**src/rtl/ring_freq_meter_pkg.sv**
```systemverilog
// Shared types, default parameters and the saturating-increment helper
// for the ring-oscillator frequency meter.
package ring_freq_meter_pkg;

   typedef enum logic {
      ST_IDLE = 1'b0,
      ST_GATE = 1'b1
   } state_e;

   localparam int DEF_CHANNELS    = 4;
   localparam int DEF_CNT_W       = 16;
   localparam int DEF_GATE_W      = 16;
   localparam int DEF_SYNC_STAGES = 2;

   // Widest counter the helper can serve; callers zero-extend into it.
   localparam int SAT_MAX_W = 32;

   function automatic logic [SAT_MAX_W-1:0] sat_inc(
      input logic [SAT_MAX_W-1:0] cur,
      input logic                 inc,
      input int unsigned          width
   );
      logic [SAT_MAX_W-1:0] max_v;
      max_v = {SAT_MAX_W{1'b1}} >> (SAT_MAX_W - width);
      if (inc && (cur != max_v)) begin
         return cur + SAT_MAX_W'(1);
      end
      return cur;
   endfunction

endpackage

```
**src/rtl/ring_freq_meter_edge_sync.sv**
```systemverilog
// One ring input: multi-flop synchroniser followed by a rising-edge
// detector producing a single-cycle pulse per low-to-high transition.
module ring_edge_sync
   import ring_freq_meter_pkg::*;
#(
   parameter int SYNC_STAGES = DEF_SYNC_STAGES
) (
   input  logic clk,
   input  logic rst,
   input  logic d,
   output logic edge_pulse
);

   logic [SYNC_STAGES-1:0] sync_q, sync_d;
   logic                   prev_q, prev_d;

   always_comb begin
      sync_d = {sync_q[SYNC_STAGES-2:0], d};
      prev_d = sync_q[SYNC_STAGES-1];
   end

   always_ff @(posedge clk) begin
      if (rst) begin
         sync_q <= '0;
         prev_q <= 1'b0;
      end else begin
         sync_q <= sync_d;
         prev_q <= prev_d;
      end
   end

   assign edge_pulse = sync_q[SYNC_STAGES-1] & ~prev_q;

endmodule

```
**src/rtl/ring_freq_meter.sv**
```systemverilog
// Gated multi-channel edge counter: counts ring-input rising edges over a
// programmable window of clk cycles and latches per-channel totals.
//
//   state   | meaning
//   --------+-----------------------------------------------------------
//   ST_IDLE | no window open; counters held at 0, edges discarded
//   ST_GATE | window open; gate timer counts down, edges accumulated
module ring_freq_meter
   import ring_freq_meter_pkg::*;
#(
   parameter int CHANNELS    = DEF_CHANNELS,
   parameter int CNT_W       = DEF_CNT_W,
   parameter int GATE_W      = DEF_GATE_W,
   parameter int SYNC_STAGES = DEF_SYNC_STAGES
) (
   input  logic                      clk,
   input  logic                      rst,
   input  logic [CHANNELS-1:0]       ring_in,
   input  logic [GATE_W-1:0]         gate_len,
   input  logic                      start,
   input  logic                      continuous,
   output logic [CHANNELS*CNT_W-1:0] value_out,
   output logic [CHANNELS-1:0]       overflow,
   output logic                      valid,
   output logic                      busy
);

   state_e                         state_q, state_d;
   logic [GATE_W-1:0]              gate_rem_q, gate_rem_d, gate_load;
   logic [CHANNELS-1:0][CNT_W-1:0] cnt_q, cnt_d, cnt_inc;
   logic [CHANNELS-1:0][CNT_W-1:0] value_q, value_d;
   logic [CHANNELS-1:0]            ovf_q, ovf_d, ovfl_q, ovfl_d;
   logic [CHANNELS-1:0]            sat_hit, edge_w;
   logic                           valid_q, valid_d;

   for (genvar g = 0; g < CHANNELS; g++) begin : g_sync
      ring_edge_sync #(
         .SYNC_STAGES (SYNC_STAGES)
      ) u_sync (
         .clk        (clk),
         .rst        (rst),
         .d          (ring_in[g]),
         .edge_pulse (edge_w[g])
      );
   end

   // Gate timer runs down from len-1; a zero length still opens one cycle.
   assign gate_load = (gate_len == '0) ? '0 : gate_len - GATE_W'(1);

   always_comb begin
      cnt_inc = '0;
      sat_hit = '0;
      for (int i = 0; i < CHANNELS; i++) begin
         cnt_inc[i] = CNT_W'(sat_inc(SAT_MAX_W'(cnt_q[i]), edge_w[i], CNT_W));
         sat_hit[i] = edge_w[i] && (cnt_q[i] == {CNT_W{1'b1}});
      end
   end

   always_comb begin
      state_d    = state_q;
      gate_rem_d = gate_rem_q;
      cnt_d      = cnt_q;
      ovf_d      = ovf_q;
      value_d    = value_q;
      ovfl_d     = ovfl_q;
      valid_d    = 1'b0;
      case (state_q)
         ST_IDLE: begin
            cnt_d = '0;
            ovf_d = '0;
            if (start) begin
               gate_rem_d = gate_load;
               state_d    = ST_GATE;
            end
         end
         ST_GATE: begin
            if (gate_rem_q == '0) begin
               // Closing cycle: this cycle's edges belong to the closing window.
               value_d = cnt_inc;
               ovfl_d  = ovf_q | sat_hit;
               cnt_d   = '0;
               ovf_d   = '0;
               valid_d = 1'b1;
               if (continuous) begin
                  gate_rem_d = gate_load;
               end else begin
                  state_d = ST_IDLE;
               end
            end else begin
               cnt_d      = cnt_inc;
               ovf_d      = ovf_q | sat_hit;
               gate_rem_d = gate_rem_q - GATE_W'(1);
            end
         end
         default: state_d = ST_IDLE;
      endcase
   end

   always_ff @(posedge clk) begin
      if (rst) begin
         state_q    <= ST_IDLE;
         gate_rem_q <= '0;
         cnt_q      <= '0;
         ovf_q      <= '0;
         value_q    <= '0;
         ovfl_q     <= '0;
         valid_q    <= 1'b0;
      end else begin
         state_q    <= state_d;
         gate_rem_q <= gate_rem_d;
         cnt_q      <= cnt_d;
         ovf_q      <= ovf_d;
         value_q    <= value_d;
         ovfl_q     <= ovfl_d;
         valid_q    <= valid_d;
      end
   end

   assign value_out = value_q;
   assign overflow  = ovfl_q;
   assign valid     = valid_q;
   assign busy      = (state_q == ST_GATE);

endmodule

```
**config.mk**
```make
export PLATFORM = ihp-sg13g2
export DESIGN_NAME = ring_freq_meter
export DESIGN_NICKNAME = d
export VERILOG_FILES = /design/src/rtl/ring_freq_meter_pkg.sv /design/src/rtl/ring_freq_meter_edge_sync.sv /design/src/rtl/ring_freq_meter.sv
export SDC_FILE = /design/constraint.sdc
export NUM_CORES = 1
export LEC_CHECK = 0
export ABC_CLOCK_PERIOD_IN_PS = 2200
export BUFFER_PORTS_ARGS = -buffer_cell sg13g2_buf_2
export CAP_MARGIN = 20
export CELL_PAD_IN_SITES_DETAIL_PLACEMENT = 0
export CELL_PAD_IN_SITES_GLOBAL_PLACEMENT = 1
export CORE_ASPECT_RATIO = 1.25
export CORE_MARGIN = 20
export CORE_UTILIZATION = 40
export CTS_BUF_LIST = sg13g2_buf_4 sg13g2_buf_8 sg13g2_buf_16
export DETAILED_ROUTE_END_ITERATION = 7
export GPL_TIMING_DRIVEN = 0
export HOLD_SLACK_MARGIN = 0.1
export PLACE_DENSITY = 0.78
export SYNTH_ARGS = -nofsm -noshare
export SYNTH_HDL_FRONTEND = slang
export SYNTH_SLANG_ARGS = --single-unit
```
**constraint.sdc**
```tcl
create_clock -name clk -period 2.2 [get_ports clk]
set_input_delay 0.11 -clock clk [delete_from_list [all_inputs] [get_ports clk]]
set_output_delay 0.11 -clock clk [all_outputs]
set_load 0.005 [all_outputs]
```
**ihp-sg13g2_excerpts/config.mk**
```make
# From ihp-sg13g2/config.mk (excerpt)
# A value set with ?= is a default, which the design's own settings replace.
export DONT_USE_CELLS += \
sg13g2_lgcp_1 \
sg13g2_sighold \
sg13g2_slgcp_1 \
sg13g2_dfrbp_2
export IO_PLACER_V ?= Metal2
export IO_PLACER_H ?= Metal3
export MIN_ROUTING_LAYER    ?= Metal2
export MAX_ROUTING_LAYER    ?= Metal5
```
**ihp-sg13g2_excerpts/tech.lef**
```lef
# From ihp-sg13g2/lef/sg13g2_tech.lef (excerpt)
LAYER Metal1
  TYPE ROUTING ;
  DIRECTION HORIZONTAL ;
  PITCH 0.42 ;
  WIDTH 0.16 ;
END Metal1
LAYER Metal2
  TYPE ROUTING ;
  DIRECTION VERTICAL ;
  PITCH 0.48 ;
  WIDTH 0.20 ;
END Metal2
LAYER Metal3
  TYPE ROUTING ;
  DIRECTION HORIZONTAL ;
  PITCH 0.42 ;
  WIDTH 0.20 ;
END Metal3
LAYER Metal4
  TYPE ROUTING ;
  DIRECTION VERTICAL ;
  PITCH 0.48 ;
  WIDTH 0.20 ;
END Metal4
LAYER Metal5
  TYPE ROUTING ;
  DIRECTION HORIZONTAL ;
  PITCH 0.42 ;
  WIDTH 0.20 ;
END Metal5
# From ihp-sg13g2/lef/sg13g2_stdcell.lef (excerpt)
SITE CoreSite
  CLASS CORE ;
  SIZE 0.48 BY 3.78 ;
END CoreSite
```
**ihp-sg13g2_excerpts/setRC.tcl**
```tcl
# From ihp-sg13g2/setRC.tcl (excerpt)
# kohm/um and pF/um, for estimates until the routed wires are extracted.
set_layer_rc -layer Metal2 -resistance 2.53519E-03 -capacitance 1.69121E-04
set_layer_rc -layer Metal3 -resistance 1.54329E-03 -capacitance 1.82832E-04
set_layer_rc -layer Metal4 -resistance 6.31424E-04 -capacitance 1.66454E-04
set_layer_rc -layer Metal5 -resistance 6.84051E-04 -capacitance 8.57431E-05
set_wire_rc -signal -resistance 2.07259E-03 -capacitance 1.73072E-04
set_wire_rc -clock -resistance 2.48603E-03 -capacitance 1.44812E-04
```
**ihp-sg13g2_excerpts/cells.lib**
```liberty
/* An excerpt, not the whole library; the values are those that the flow read. It holds, for a
   selection of cell families, the type with the most instances after synthesis of the first run. It
   also covers part of the worst setup path after layout of the first run. Some of that path's arcs
   have their delay table, with only the index points near the path's slews and loads. Other cells,
   attributes and tables are omitted. */
/* ihp-sg13g2/lib/sg13g2_stdcell_typ_1p20V_25C.lib */
library (sg13g2_stdcell_typ_1p20V_25C) {
  delay_model : table_lookup;
  capacitive_load_unit (1,pf);
  leakage_power_unit : "1pW";
  time_unit : "1ns";
  voltage_unit : "1V";
  input_threshold_pct_fall : 50;
  input_threshold_pct_rise : 50;
  nom_temperature : 25;
  nom_voltage : 1.2;
  output_threshold_pct_fall : 50;
  output_threshold_pct_rise : 50;
  slew_lower_threshold_pct_fall : 20;
  slew_lower_threshold_pct_rise : 20;
  slew_upper_threshold_pct_fall : 80;
  slew_upper_threshold_pct_rise : 80;
  operating_conditions (sg13g2_stdcell_typ_1p20V_25C) {
    process : 1;
    temperature : 25;
    voltage : 1.2;
  }
  lu_table_template (TIMING_DELAY_7x7ds1) {
    variable_1 : input_net_transition;
    variable_2 : total_output_net_capacitance;
  }
  cell (sg13g2_a21oi_2) {
    area : 14.5152;
    pin (Y) {
      direction : "output";
      function : "!((A1*A2)+B1)";
      timing () {
        related_pin : "A2";
        timing_sense : negative_unate;
        timing_type : combinational;
        cell_fall (TIMING_DELAY_7x7ds1) {
          index_1 ("0.0186, 0.0966");
          index_2 ("0.001, 0.0468");
          values ( \
            "0.0407251, 0.137925", \
            "0.0687005, 0.175312" \
          );
        }
      }
    }
    pin (A1) {
      direction : "input";
      capacitance : 0.00581304;
    }
    pin (A2) {
      direction : "input";
      capacitance : 0.00608028;
    }
    pin (B1) {
      direction : "input";
      capacitance : 0.00564011;
    }
  }
  cell (sg13g2_and3_1) {
    area : 12.7008;
    pin (X) {
      direction : "output";
      function : "(A*B*C)";
      timing () {
        related_pin : "B";
        timing_sense : positive_unate;
        timing_type : combinational;
        cell_rise (TIMING_DELAY_7x7ds1) {
          index_1 ("0.0966, 0.174, 0.3294");
          index_2 ("0.001, 0.0234");
          values ( \
            "0.129781, 0.205969", \
            "0.152556, 0.230409", \
            "0.186527, 0.267492" \
          );
        }
      }
    }
    pin (A) {
      direction : "input";
      capacitance : 0.00253572;
    }
    pin (B) {
      direction : "input";
      capacitance : 0.00251441;
    }
    pin (C) {
      direction : "input";
      capacitance : 0.00252248;
    }
  }
  cell (sg13g2_buf_1) {
    area : 7.2576;
    pin (X) {
      direction : "output";
      function : "A";
      timing () {
        related_pin : "A";
        timing_sense : positive_unate;
        timing_type : combinational;
        cell_fall (TIMING_DELAY_7x7ds1) {
          index_1 ("0.0186, 0.0966");
          index_2 ("0.039, 0.0648");
          values ( \
            "0.142774, 0.200168", \
            "0.177085, 0.234525" \
          );
        }
      }
    }
    pin (A) {
      direction : "input";
      capacitance : 0.00226339;
    }
  }
  cell (sg13g2_dfrbpq_1) {
    area : 48.9888;
    cell_leakage_power : 510.516;
    pin (Q) {
      direction : "output";
      function : "IQ";
    }
    pin (CLK) {
      direction : "input";
      capacitance : 0.00276968;
    }
    pin (D) {
      direction : "input";
      capacitance : 0.00141962;
    }
    pin (RESET_B) {
      direction : "input";
      capacitance : 0.00508666;
    }
    ff (IQ,IQN) {
      clear : "RESET_B'";
      clocked_on : "CLK";
      next_state : "D";
    }
  }
  cell (sg13g2_nor2_1) {
    area : 7.2576;
    cell_leakage_power : 82.9235;
    pin (Y) {
      direction : "output";
      function : "!(A+B)";
    }
    pin (A) {
      direction : "input";
      capacitance : 0.00304068;
    }
    pin (B) {
      direction : "input";
      capacitance : 0.00291906;
    }
  }
  cell (sg13g2_nor4_2) {
    area : 21.7728;
    pin (Y) {
      direction : "output";
      function : "!(A+B+C+D)";
      timing () {
        related_pin : "B";
        timing_sense : negative_unate;
        timing_type : combinational;
        cell_rise (TIMING_DELAY_7x7ds1) {
          index_1 ("0.0186, 0.0966, 0.174");
          index_2 ("0.001, 0.0468");
          values ( \
            "0.106402, 0.381209", \
            "0.131772, 0.407908", \
            "0.148284, 0.429142" \
          );
        }
      }
    }
    pin (A) {
      direction : "input";
      capacitance : 0.00575888;
    }
    pin (B) {
      direction : "input";
      capacitance : 0.00571716;
    }
    pin (C) {
      direction : "input";
      capacitance : 0.00567206;
    }
    pin (D) {
      direction : "input";
      capacitance : 0.00553397;
    }
  }
  cell (sg13g2_o21ai_1) {
    area : 9.072;
    cell_leakage_power : 126.64;
    pin (Y) {
      direction : "output";
      function : "!((A1+A2)*B1)";
    }
    pin (A1) {
      direction : "input";
      capacitance : 0.00337155;
    }
    pin (A2) {
      direction : "input";
      capacitance : 0.0033406;
    }
    pin (B1) {
      direction : "input";
      capacitance : 0.00320963;
    }
  }
}
```
# Cells and area after synthesis of the first run, for the excerpt's cell types
synth_cell_usage:
  columns: ["cell", "count", "total_area_um2"]
  rows:
  - ["dfrbpq_1", 166, 8132.1]
  - ["nor2_1", 115, 834.6]
  - ["o21ai_1", 83, 753.0]
  - ["buf_1", 25, 181.4]
  - ["and3_1", 7, 88.9]
  - ["nor4_2", 5, 108.9]
  - ["a21oi_2", 2, 29.0]
  - ["types not in the excerpt (27)", 431, 4405.1]
  - ["all cells", 834, 14533.0]

# Cell delays on the worst setup path of the routed design of the first run
# Loads are pin plus wire capacitance. Wire resistance can move a delay away from a plain table lookup.
layout_launch:
  path_type: "register to register"
  launch_clk_at_ns: 0.3702
layout_arcs:
  columns: ["cell", "arc", "edges", "wire_delay_in_ns", "input_transition_ns", "output_load_pF", "arc_delay_ns", "t_out_ns"]
  rows:
  - ["dfrbpq_1", "CLK -> Q", "rise -> fall", 0.0000, 0.0256, 0.0093, 0.1779, 0.5481]
  - ["buf_8", "A -> X", "fall -> fall", 0.0001, 0.0372, 0.0272, 0.0810, 0.6292]
  - ["nor4_2", "B -> Y", "fall -> rise", 0.0005, 0.0258, 0.0297, 0.2808, 0.9105]
  - ["and3_1", "B -> X", "rise -> rise", 0.0006, 0.2978, 0.0150, 0.2296, 1.1408]
  - ["a21oi_2", "A2 -> Y", "rise -> fall", 0.0001, 0.0808, 0.0145, 0.0938, 1.2347]
  - ["buf_1", "A -> X", "fall -> fall", 0.0002, 0.0719, 0.0513, 0.1928, 1.4276]
  - ["nand2_1", "B -> Y", "fall -> rise", 0.0002, 0.1631, 0.0067, 0.0893, 1.5172]
  - ["buf_2", "A -> X", "rise -> rise", 0.0001, 0.0650, 0.0238, 0.1133, 1.6305]
  - ["buf_1", "A -> X", "rise -> rise", 0.0001, 0.0590, 0.0587, 0.2306, 1.8612]
  - ["buf_2", "A -> X", "rise -> rise", 0.0012, 0.2431, 0.0196, 0.1636, 2.0260]
  - ["buf_1", "A -> X", "rise -> rise", 0.0001, 0.0568, 0.0485, 0.2012, 2.2272]
  - ["nor2_1", "A -> Y", "rise -> fall", 0.0002, 0.2022, 0.0047, 0.0863, 2.3137]
layout_path_end:
  arrival_time_ns: 2.3138
  required_time_ns: 2.4485
  path_slack_ns: 0.1347

==> key figures, run 1 <==
Layout
  • Share of layout cells above drive strength 1: 0.148
  • Finished layout cell area: 0.0187 mm2
  • Layout Cells excl Fill: 1,201
  • Layout Nets: 1,221
  • Antenna Cells: 0
  • Final core occ: 0.528
  • Area delta synth->final: 28.5%

STA
  • Clock Skews: 0.0103 ns
  • Final period util: 0.939
  • Max-fanout violation count: 1
  • Worst hold margin: 0.113 ns
  • Max transition margin: 0.854
  • Final worst slack: 0.135 ns
  • Max-slew violation count: 0
  • RSZ-0062 raised after global routing: no
  • Final setup viols: 0
  • Least-Margin Pin Slew: 0.367 ns
  • Min Clock Period, post-route: 2.07 ns
  • Hold Fails Final Rpt: 0
  • Max frequency: 0.484 GHz
  • Post-Route Setup TNS: 0 ns

CTS
  • Clk buf depth: 3
  • Insertion delay to the later sink of the worst-skew pair: 0.38 ns
  • Cts bufs inserted: 49
  • CTS tree: built
  • H-tree Lvls: 5
  • Clock root buffer: buf_8
  • # clock sinks: 166
  • Clk slew on worst S/H paths: 0.03 ns

Placed design
  • Placed Cells: 1,125
  • Pre-CTS WS: 0.0901 ns
  • DP Area: 0.0168 mm2
  • IO buf count: 92
  • Detailed Place HPWL: 24,100 um
  • GP Congestion: 0.522

Floorplan
  • Die area: 0.0533 mm2
  • Initial Util: 0.411
  • Core footprint: 0.0353 mm2
  • Num tapcells: 0
  • Die Ht: 253 um
  • Ports: 94
  • Row count: 55
  • Die Wd: 210 um

Global routing
  • Antenna violations before repair: 0
  • Total gr overflow: 0
  • GR peak layer: Metal2
  • GR Layer Usage Metal4: 0.000493
  • Grt Metal2 use: 0.200
  • First-pass GRT wire length: 46,800 um
  • Largest net degree at the start of global routing: 17
  • Vias in the first global route: 6,894
  • Metal3 GRT Util: 0.118
  • Total Routing Usage GR: 0.0772

Detailed routing
  • Initial drt markers: 313
  • Vias per cell: 5.46
  • Via Count: 6,558
  • Detail Route Antenna Nets: 0
  • DRC viols: 0
  • DR WL/cell: 25.5 um
  • Routed WL: 30,600 um
  • Drt pass-1 iters: 4

Yosys
  • Sequential-to-total area share from yosys stat: 0.560
  • Synth cell types: 34
  • Syn Inst Count: 834
  • Post-Syn Area per Cell: 17.4 um2
  • Number of warnings issued by yosys: 1
  • Synth Register Bits: 166
  • Mapped Area: 0.0145 mm2

Power and ir drop
  • Power per cell area: 412 mW/mm2
  • VDD IR max: 7.96 mV
  • Final Power: 7.70 mW
  • Leakage: 1140 nW

Worst setup path
  • Max FO, Critical Path: 8
  • Arr. time, crit path: 2.31 ns
  • CP endpoint kind: register
  • Critical path class: register to register
  • CP Data Required Time: 2.45 ns
  • Worst setup SP type: register

Run
  • Max Cap Viol: 0

Outcome
  • Status: complete, but fails checks
  • Violated checks: max-fanout violations

Worst hold path
  • Hold Crit Class: primary input to register
worst max-delay path, stage by stage, from the launching register on:
cell and delay (ns):
dfrbpq_1 0.18, buf_8 0.08, nor4_2 0.28, and3_1 0.23
a21oi_2 0.09, buf_1 0.19, nand2_1 0.09, buf_2 0.11
buf_1 0.23, buf_2 0.16, buf_1 0.20, nor2_1 0.09
logic make-up after synthesis:
group                     count (synthesis)  share of synthesized area
other                                     1                   0.000499
AOI/OAI and AO/OA                       182                      0.119
and+or+nand+nor                         351                      0.217
xor gates and xnor gates                 53                     0.0529
muxes                                     7                    0.00874
DFF                                     166                      0.560
buffers and inverters                    74                     0.0426
cell usage in the layout (no fill, tap or decap), drive strengths merged, types with 14 or more instances in the layout:
cell type    Yosys  final
buf             49    227
dfrbpq         166    166
tiehi            1    166
nor2           118    118
o21ai           83     83
a21oi           81     81
nand2           46     46
xnor2           35     35
inv             25     31
nor3            31     31
and2            30     30
nand3           25     25
nor2b           22     22
xor2            18     18
dlygate4sd3      0     18
nand4           16     16
and4            14     14
timing repair:
| action | CTS | global route |
|---|---|---|
| setup buffers | 0 | 3 |
| hold buffers | 18 | 0 |
| gates resized for setup | 0 | 1 |
| endpoints found under the setup margin | 0 | 17 |
| hold endpoints to repair | 23 | 0 |
final timing paths:
path	slack, ns	endpoint	cells after the start	startpoint
worst max-delay path	0.13	cnt_q[46]	11	gate_rem_q[0]
worst min-delay path	0.11	gate_rem_q[12]	5	gate_len[12]
worst max register to register	0.13	cnt_q[46]	11	gate_rem_q[0]
worst min register to register	0.26	g_sync[1].u_sync.sync_q[1]	1	g_sync[1].u_sync.sync_q[0]
cells in the mapped netlist:
cell type / number / area [um2]
inv_1: 25 / 136
buf_8: 5 / 118
and2_1: 30 / 272
nor2_1: 115 / 835
nand3_1: 25 / 227
a21oi_2: 2 / 29.0
nor2_2: 3 / 32.7
nor4_2: 5 / 109
buf_2: 17 / 154
nand3b_1: 5 / 63.5
or2_1: 8 / 72.6
nor2b_1: 22 / 200
tiehi: 1 / 7.26
a22oi_1: 8 / 86.8
o21ai_1: 83 / 753
a21o_1: 3 / 38.1
xnor2_1: 35 / 508
buf_4: 2 / 29.0
nand2b_1: 11 / 99.8
buf_1: 25 / 181
or3_1: 3 / 38.1
nand4_1: 16 / 174
nand2_2: 1 / 10.9
nand2_1: 45 / 327
and4_1: 14 / 203
a221oi_1: 7 / 102
mux2_1: 7 / 127
xor2_1: 18 / 261
dfrbpq_1: 166 / 8130
or4_1: 3 / 43.5
nor4_1: 7 / 76.2
and3_1: 7 / 88.9
nor3_1: 31 / 281
a21oi_1: 79 / 717
where the power goes:
group / switching [mW] / internal [mW]
clock: 0.989 / 2.16
sequential: 0.0275 / 4.16
combinational: 0.214 / 0.141
total: 1.23 / 6.46
layout make-up:
class | instances | area (um2)
buffer | 49 | 483
clock buffer | 49 | 1500
clock inverter | 6 | 32.7
fill | 2021 | 16700
inverter | 25 | 136
multi-input combinational | 593 | 5780
sequential | 166 | 8130
tie | 166 | 1200
timing repair buffer | 147 | 1400
state kept, by name, summed over array words and instances (netlist names):
| signal | count |
|---|---|
| g_sync.u_sync.prev_q | 4 |
| gate_rem_q | 16 |
| valid | 1 |
| busy | 1 |
| ovf_q | 4 |
| overflow | 4 |
| g_sync.u_sync.sync_q | 8 |
| value_out | 64 |
| cnt_q | 64 |
routing by layer:
layer	up-vias	routed length [um]
Metal5	-	0
Metal3	82	13000
Metal1	3564	-
Metal2	2912	17100
Metal4	0	559
Power figures use the tool's default switching activity.
==> run 2: changes to the inputs <==
Settings changed: ABC_AREA set to 1, CELL_PAD_IN_SITES_DETAIL_PLACEMENT 0 to 1, CORE_UTILIZATION 40 to 34, PLACE_DENSITY 0.78 to 0.69.
==> key figures, run 2 <==
Floorplan
  • Initial Util: 0.348 (-0.0636)
  • Die Ht: 272 um (+7.4%)
  • Row count: 60 (+9.1%)
  • Core footprint: 0.0420 mm2 (+19%)
  • Die Wd: 225 um (+7.1%)
  • Num tapcells: 0 (unchanged)
  • Ports: 94 (unchanged)
  • Die area: 0.0613 mm2 (+15%)

Run
  • Max Cap Viol: 0 (unchanged)

STA
  • Min Clock Period, post-route: 2.08 ns (+0.0112 ns)
  • Final setup viols: 0 (unchanged)
  • Least-Margin Pin Slew: 0.292 ns (-0.0744 ns)
  • Hold Fails Final Rpt: 0 (unchanged)
  • Final period util: 0.944 (+0.00510)
  • Max frequency: 0.482 GHz (-0.54%)
  • Max transition margin: 0.883 (+0.0297)
  • Clock Skews: 0.00693 ns (-0.00341 ns)
  • Max-fanout violation count: 1 (unchanged)
  • Post-Route Setup TNS: 0 ns (unchanged)
  • Final worst slack: 0.124 ns (-0.0112 ns)
  • Max-slew violation count: 0 (unchanged)

CTS
  • Clk slew on worst S/H paths: 0.03 ns (about the same)
  • Cts bufs inserted: 49 (unchanged)
  • # clock sinks: 166 (unchanged)
  • H-tree Lvls: 5 (unchanged)
  • CTS tree: built
  • Insertion delay to the later sink of the worst-skew pair: 0.37 ns (about the same)
  • Clk buf depth: 3 (unchanged)
  • Clock root buffer: buf_8

Yosys
  • Synth cell types: 25 (-26%)
  • Synth Register Bits: 166 (unchanged)
  • Synth top area cells: dfrbpq_1, nor2_1, xnor2_1
  • Most common cell in the netlist: dfrbpq_1
  • Number of warnings issued by yosys: 1 (unchanged)
  • Syn Inst Count: 907 (+8.8%)
  • Post-Syn Area per Cell: 16.1 um2 (-7.5%)
  • Synth top cells by count: dfrbpq_1, nor2_1, inv_1
  • Sequential-to-total area share from yosys stat: 0.556 (-0.00314)
  • Yosys top cell area share: 0.556 (-0.00314)
  • Leading area contributor after synthesis: dfrbpq_1
  • Ys flop type: dfrbpq_1
  • Mapped Area: 0.0146 mm2 (+0.56%)

Detailed routing
  • Initial drt markers: 176 (-44%)
  • Drt pass-1 iters: 4 (unchanged)
  • Routed WL: 32,400 um (+5.8%)
  • Detail Route Antenna Nets: 0 (unchanged)
  • Vias per cell: 5.00 (-8.4%)
  • Via Count: 6,585 (+0.41%)
  • DR WL/cell: 24.6 um (-3.5%)
  • DRC viols: 0 (unchanged)

Power and ir drop
  • Leakage: 1410 nW (+24%)
  • Power per cell area: 399 mW/mm2 (-3.1%)
  • VDD IR max: 6.21 mV (-22%)

Global routing
  • Vias in the first global route: 7,151 (+3.7%)
  • Total gr overflow: 0 (unchanged)
  • Largest net degree at the start of global routing: 17 (unchanged)
  • Antenna violations before repair: 0 (unchanged)
  • First-pass GRT wire length: 49,500 um (+5.7%)
  • Total Routing Usage GR: 0.0710 (-0.00623)

Worst setup path
  • Top cell family by delay on the critical path: buffers and inverters
  • Slowest cell on crit path: dfrbpq_2
  • Worst setup SP type: register
  • Crit path largest cell delay: 0.19 ns (-0.09 ns)
  • CP endpoint kind: register
  • Max FO, Critical Path: 3 (-5)
  • Critical path, cell by cell: nor2_2, nand4_1, nor3_2, buf_1, buf_1, buf_1, buf_1, buf_1, buf_1, buf_1, buf_1, buf_1, buf_1, buf_1, buf_1, buf_1, buf_1, buf_1, buf_2, nor2_1, o21ai_1, nand2_2, nor2_2, nor2_1
  • Critical path class: register to register
  • CP Data Required Time: 2.45 ns (about the same)
  • Cell mode on critical path: buf_1
  • CP bufs+invs: 16 (+10)
  • Arr. time, crit path: 2.33 ns (+0.02 ns)

Layout
  • Layout Nets: 1,337 (+9.5%)
  • Highest-count cells in the layout ignoring fill and taps: tiehi, dfrbpq_1, nor2_1, inv_1, buf_2
  • Number of fill cells: 2,913 (+44%)
  • Antenna Cells: 0 (unchanged)
  • Share of layout cells above drive strength 1: 0.183 (+0.0348)
  • Leading cell type in the layout, fill and taps excluded: tiehi
  • Area delta synth->final: 32.8%

Outcome
  • Violated checks: max-fanout violations
  • Status: complete, but fails checks

Worst hold path
  • Hold Crit Class: primary input to register

Placed design
  • Pre-CTS WS: -0.769 ns (-0.860 ns)
  • GP Congestion: 0.497 (-4.6%)
  • Detailed Place HPWL: 24,900 um (+3.2%)
  • IO buf count: 92 (unchanged)
[run 2: worst min-delay path: stages]
cell	delay, ns
buf_2	0.07
nor2b_1	0.07
a21oi_1	0.05
a21oi_1	0.06
nand2_1	0.06
nand2_1	0.05
[run 2: final timing paths]
| path | start | endpoint | slack [ns] | cells past startpoint |
|---|---|---|---|---|
| min | gate_len[14] | gate_rem_q[14] | 0.13 | 6 |
| max reg2reg | gate_rem_q[0] | gate_rem_q[7] | 0.12 | 24 |
| min reg2reg | g_sync[0].u_sync.sync_q[0] | g_sync[0].u_sync.sync_q[1] | 0.25 | 1 |
| max | gate_rem_q[0] | gate_rem_q[7] | 0.12 | 24 |
[run 2: logic make-up (layout without fill, tap and decap cells)]
kind of cell	Yosys count	in the layout	synth area share
DFF	166	166	0.556
other	1	166	0.000497
buffers and inverters	157	402	0.0735
and+or+nand+nor	355	355	0.203
AOI/OAI and AO/OA	161	161	0.0999
xor gates and xnor gates	67	67	0.0665
[run 2: metal layers]
layer   up-vias  GRT usage  wire [um]
Metal1     3665          -          -
Metal2     2865      0.191      19300
Metal3       53      0.103      12700
Metal4        2   0.000649        388
Metal5        -          0          7
[run 2: final cells by class]
cell class | count | area, um2 | area share
Tie cell | 166 | 1200 | 0.0621
Clock inverter | 6 | 32.7 | 0.00168
Inverter | 118 | 646 | 0.0333
Sequential cell | 166 | 8130 | 0.419
Timing Repair Buffer | 190 | 1960 | 0.101
Clock buffer | 49 | 1500 | 0.0775
Multi-Input combinational cell | 583 | 5420 | 0.279
Buffer | 39 | 512 | 0.0264
[run 2: repair_timing]
item	CTS	global route
pin swaps	9	18
setup buffers	28	20
gates resized for setup	24	46
hold endpoints to repair	15	0
endpoints found under the setup margin	135	130
hold buffers	15	0
[run 2: report_power, final]
group | internal, mW | total, mW | switching, mW
registers | 4.16 | 4.18 | 0.0216
logic | 0.164 | 0.400 | 0.236
clock network | 2.16 | 3.17 | 1.01
total | 6.49 | 7.75 | 1.27
[run 2: metrics by stage]
step	instances	area (um2)	util	hold WS (ns)	power [mW]
after floorplan	1072	15800	-	0.200	4.42
after global placement	1164	16600	0.396	0.249	4.52
after detailed placement	1203	16900	0.403	0.252	4.54
after CTS	1301	19000	0.453	0.102	7.78
after global routing	1317	19400	0.462	0.125	7.99
final	1317	19400	0.462	0.127	7.75
==> run 3: changes to the inputs <==
Settings changed: CORE_MARGIN 20 to 25, CTS_BUF_LIST sg13g2_buf_4 sg13g2_buf_8 sg13g2_buf_16 to unset.
==> key figures, run 3 (synthesis gave the netlist of run 2 again) <==
STA
  • Max frequency: 0.466 GHz (-3.1%)
  • Max-slew violation count: 0 (unchanged)
  • Clock Skews: 0.00512 ns (-0.00181 ns)
  • Max transition margin: 0.898 (+0.0141)
  • Max-fanout violation count: 1 (unchanged)
  • Least-Margin Pin Slew: 0.257 ns (-0.0354 ns)
  • Hold Fails Final Rpt: 0 (unchanged)
  • Final period util: 0.975 (+0.0307)
  • Final setup viols: 0 (unchanged)
  • Min Clock Period, post-route: 2.14 ns (+0.0675 ns)

Floorplan
  • Ports: 94 (unchanged)
  • Die Ht: 282 um (+3.7%)
  • Core footprint: 0.0419 mm2 (-0.26%)
  • Die Wd: 235 um (+4.4%)
  • Row count: 60 (unchanged)
  • Num tapcells: 0 (unchanged)
  • Die area: 0.0663 mm2 (+8.3%)
  • Initial Util: 0.349 (+0.000903)

Detailed routing
  • Via Count: 6,834 (+3.8%)
  • Vias per cell: 5.05 (+1.1%)
  • Initial drt markers: 307 (+74%)
  • Metal4 WL: 923 um (+140%)
  • Detail Route Antenna Nets: 0 (unchanged)
  • Top layer in use: Metal4
  • DR WL/cell: 25.7 um (+4.5%)
  • Routed wl Metal3: 13,300 um (+4.6%)
  • DRC viols: 0 (unchanged)
  • Routed WL: 34,700 um (+7.3%)
  • Metal2 Routed Length: 20,500 um (+6.4%)
  • Drt pass-1 iters: 4 (unchanged)

Worst setup path
  • Top cell family by delay on the critical path: simple AND/OR/NAND/NOR gates
  • Crit Reg-Reg Endpoint: value_out[25]
  • Crit path largest cell delay: 0.19 ns (about the same)
  • CP bufs+invs: 8 (-8)
  • RR Startpoint: gate_rem_q[0]
  • Arr. time, crit path: 2.40 ns (+0.07 ns)
  • Worst setup SP type: register
  • CP Data Required Time: 2.45 ns (about the same)
  • Max FO, Critical Path: 8 (+5)
  • Critical path class: register to register
  • Cell mode on critical path: buf_2
  • CP endpoint kind: register
  • Crit path from: gate_rem_q[0]
  • Critical path, cell by cell: nor2_2, nand4_1, buf_2, nor3_2, buf_1, nand4_1, buf_2, nor3_2, nand4_1, nor3_2, buf_2, buf_2, inv_2, buf_2, buf_4, o21ai_1, a21oi_1
  • Worst R2R Setup Slack: 0.06 ns (-0.07 ns)
  • Worst reg2reg path depth: 17 (-29%)
  • Slowest cell on crit path: dfrbpq_2

CTS
  • CTS tree: built
  • Cts bufs inserted: 49 (unchanged)
  • Clk buf depth: 3 (unchanged)
  • H-tree Lvls: 5 (unchanged)
  • # clock sinks: 166 (unchanged)
  • Insertion delay to the later sink of the worst-skew pair: 0.37 ns (about the same)
  • Clock root buffer: buf_8
  • Clk slew on worst S/H paths: 0.03 ns (about the same)

Placed design
  • GP Congestion: 0.497 (-0.10%)
  • Placed Cells: 1,203 (unchanged)
  • IO buf count: 92 (unchanged)
  • Detailed Place HPWL: 25,700 um (+3.0%)

Worst hold path
  • Hold depth: 6 (unchanged)
  • Hold Path End: gate_rem_q[13]
  • Hold Crit Class: primary input to register
  • Hold wc startpoint: gate_len[13]

Power and ir drop
  • Switching Share: 0.166 (+0.00296)
  • Psw: 1.30 mW (+2.9%)
  • Sequential share of power: 0.534 (-0.005)
  • Pint: 6.53 mW (+0.70%)
  • Power per cell area: 395 mW/mm2 (-1.2%)
  • Clock Power Share: 0.405 (-0.004)
  • Final Power: 7.84 mW (+1.1%)
  • Comb power frac: 0.062 (+0.010)
  • VDD IR max: 4.17 mV (-33%)
  • Leakage: 1370 nW (-2.8%)

Outcome
  • Status: complete, but fails checks
  • Violated checks: max-fanout violations

Global routing
  • Total gr overflow: 0 (unchanged)
  • Largest net degree at the start of global routing: 17 (unchanged)
  • Antenna violations before repair: 0 (unchanged)
  • Total Routing Usage GR: 0.0711 (+0.000104)
  • Vias in the first global route: 7,498 (+4.9%)
  • First-pass GRT wire length: 53,200 um (+7.4%)

Layout
  • Highest-count cells in the layout ignoring fill and taps: tiehi, dfrbpq_1, nor2_1, inv_1, buf_2
  • Area delta synth->final: 35.8%
  • Layout Cells excl Fill: 1,352 (+2.7%)
  • Layout Nets: 1,372 (+2.6%)
  • Leading cell type in the layout, fill and taps excluded: tiehi
  • Antenna Cells: 0 (unchanged)
  • Share of layout cells above drive strength 1: 0.190 (+0.00710)

Run
  • Max Cap Viol: 0 (unchanged)
[run 3: changes by cell type in the layout (fill, tap and decap cells not counted), moves of 2 or more]
cell           change
buf_1             +29
buf_2              +2
buf_4              -7
buf_8             +12
dfrbpq_1           -2
dfrbpq_2           +2
dlygate4sd3_1      -2
inv_1              -4
inv_2              +4
nor2_1             -2
nor2_2             +2
[run 3: metrics by stage]
step,hold WS [ns],setup slack [ns],setup TNS [ns],area [um2],util
finish,0.111,0.0561,0,19800,0.474
global route,0.108,-0.0598,-3.67,19800,0.474
CTS,0.101,-0.0311,-0.0503,19400,0.462
detailed placement,0.252,-0.663,-43.30,16900,0.404
global placement,0.249,0.0488,0,16600,0.397
floorplan,0.200,0.553,0,15800,-
[run 3: metal layers]
metal	global-route usage	vias to the layer above
Metal1	-	3740
Metal2	0.190	3018
Metal3	0.0996	76
Metal4	0.00446	0
Metal5	0	-
[run 3: how the worst max path moves through the flow]
stage               cells after the start       endpoint
floorplan                              11  value_out[55]
global placement                       11   value_out[5]
detailed placement                     14  value_out[46]
CTS                                    31  gate_rem_q[5]
global route                           17  value_out[23]
finish                                 17  value_out[25]
[run 3: worst register-to-register path, stage delays in order, from the launching register on]
cell	delay (ns)
dfrbpq_2	0.19
nor2_2	0.10
nand4_1	0.16
buf_2	0.13
nor3_2	0.11
buf_1	0.10
nand4_1	0.12
buf_2	0.12
nor3_2	0.09
nand4_1	0.17
nor3_2	0.12
buf_2	0.12
buf_2	0.10
inv_2	0.04
buf_2	0.08
buf_4	0.11
o21ai_1	0.11
a21oi_1	0.05
[run 3: power groups by stage]
stage	registers [mW]	logic, mW	clock network, mW
2_1_floorplan	4.21	0.212	0
3_3_place_gp	4.21	0.305	0
3_5_place_dp	4.21	0.329	0
4_1_cts	4.18	0.435	3.22
5_1_grt	4.18	0.552	3.36
6_report	4.18	0.483	3.17
[run 3: repair_timing]
action	in CTS	in global routing
endpoints found under the hold margin	14	0
hold buffers	13	0
setup buffers	88	30
pin swaps	14	25
endpoints found under the setup margin	116	137
gates resized for setup	22	82
gates cloned	0	0
[run 3: area by class of cell]
cell class,count,area (um2)
plain buffers,38,550
clock buffers,49,1500
clock inverters,6,32.7
fillers,2905,22100
inverters,118,653
multi-input cells,583,5420
flip-flops and latches,166,8140
tie cells,166,1200
repair buffers,226,2340
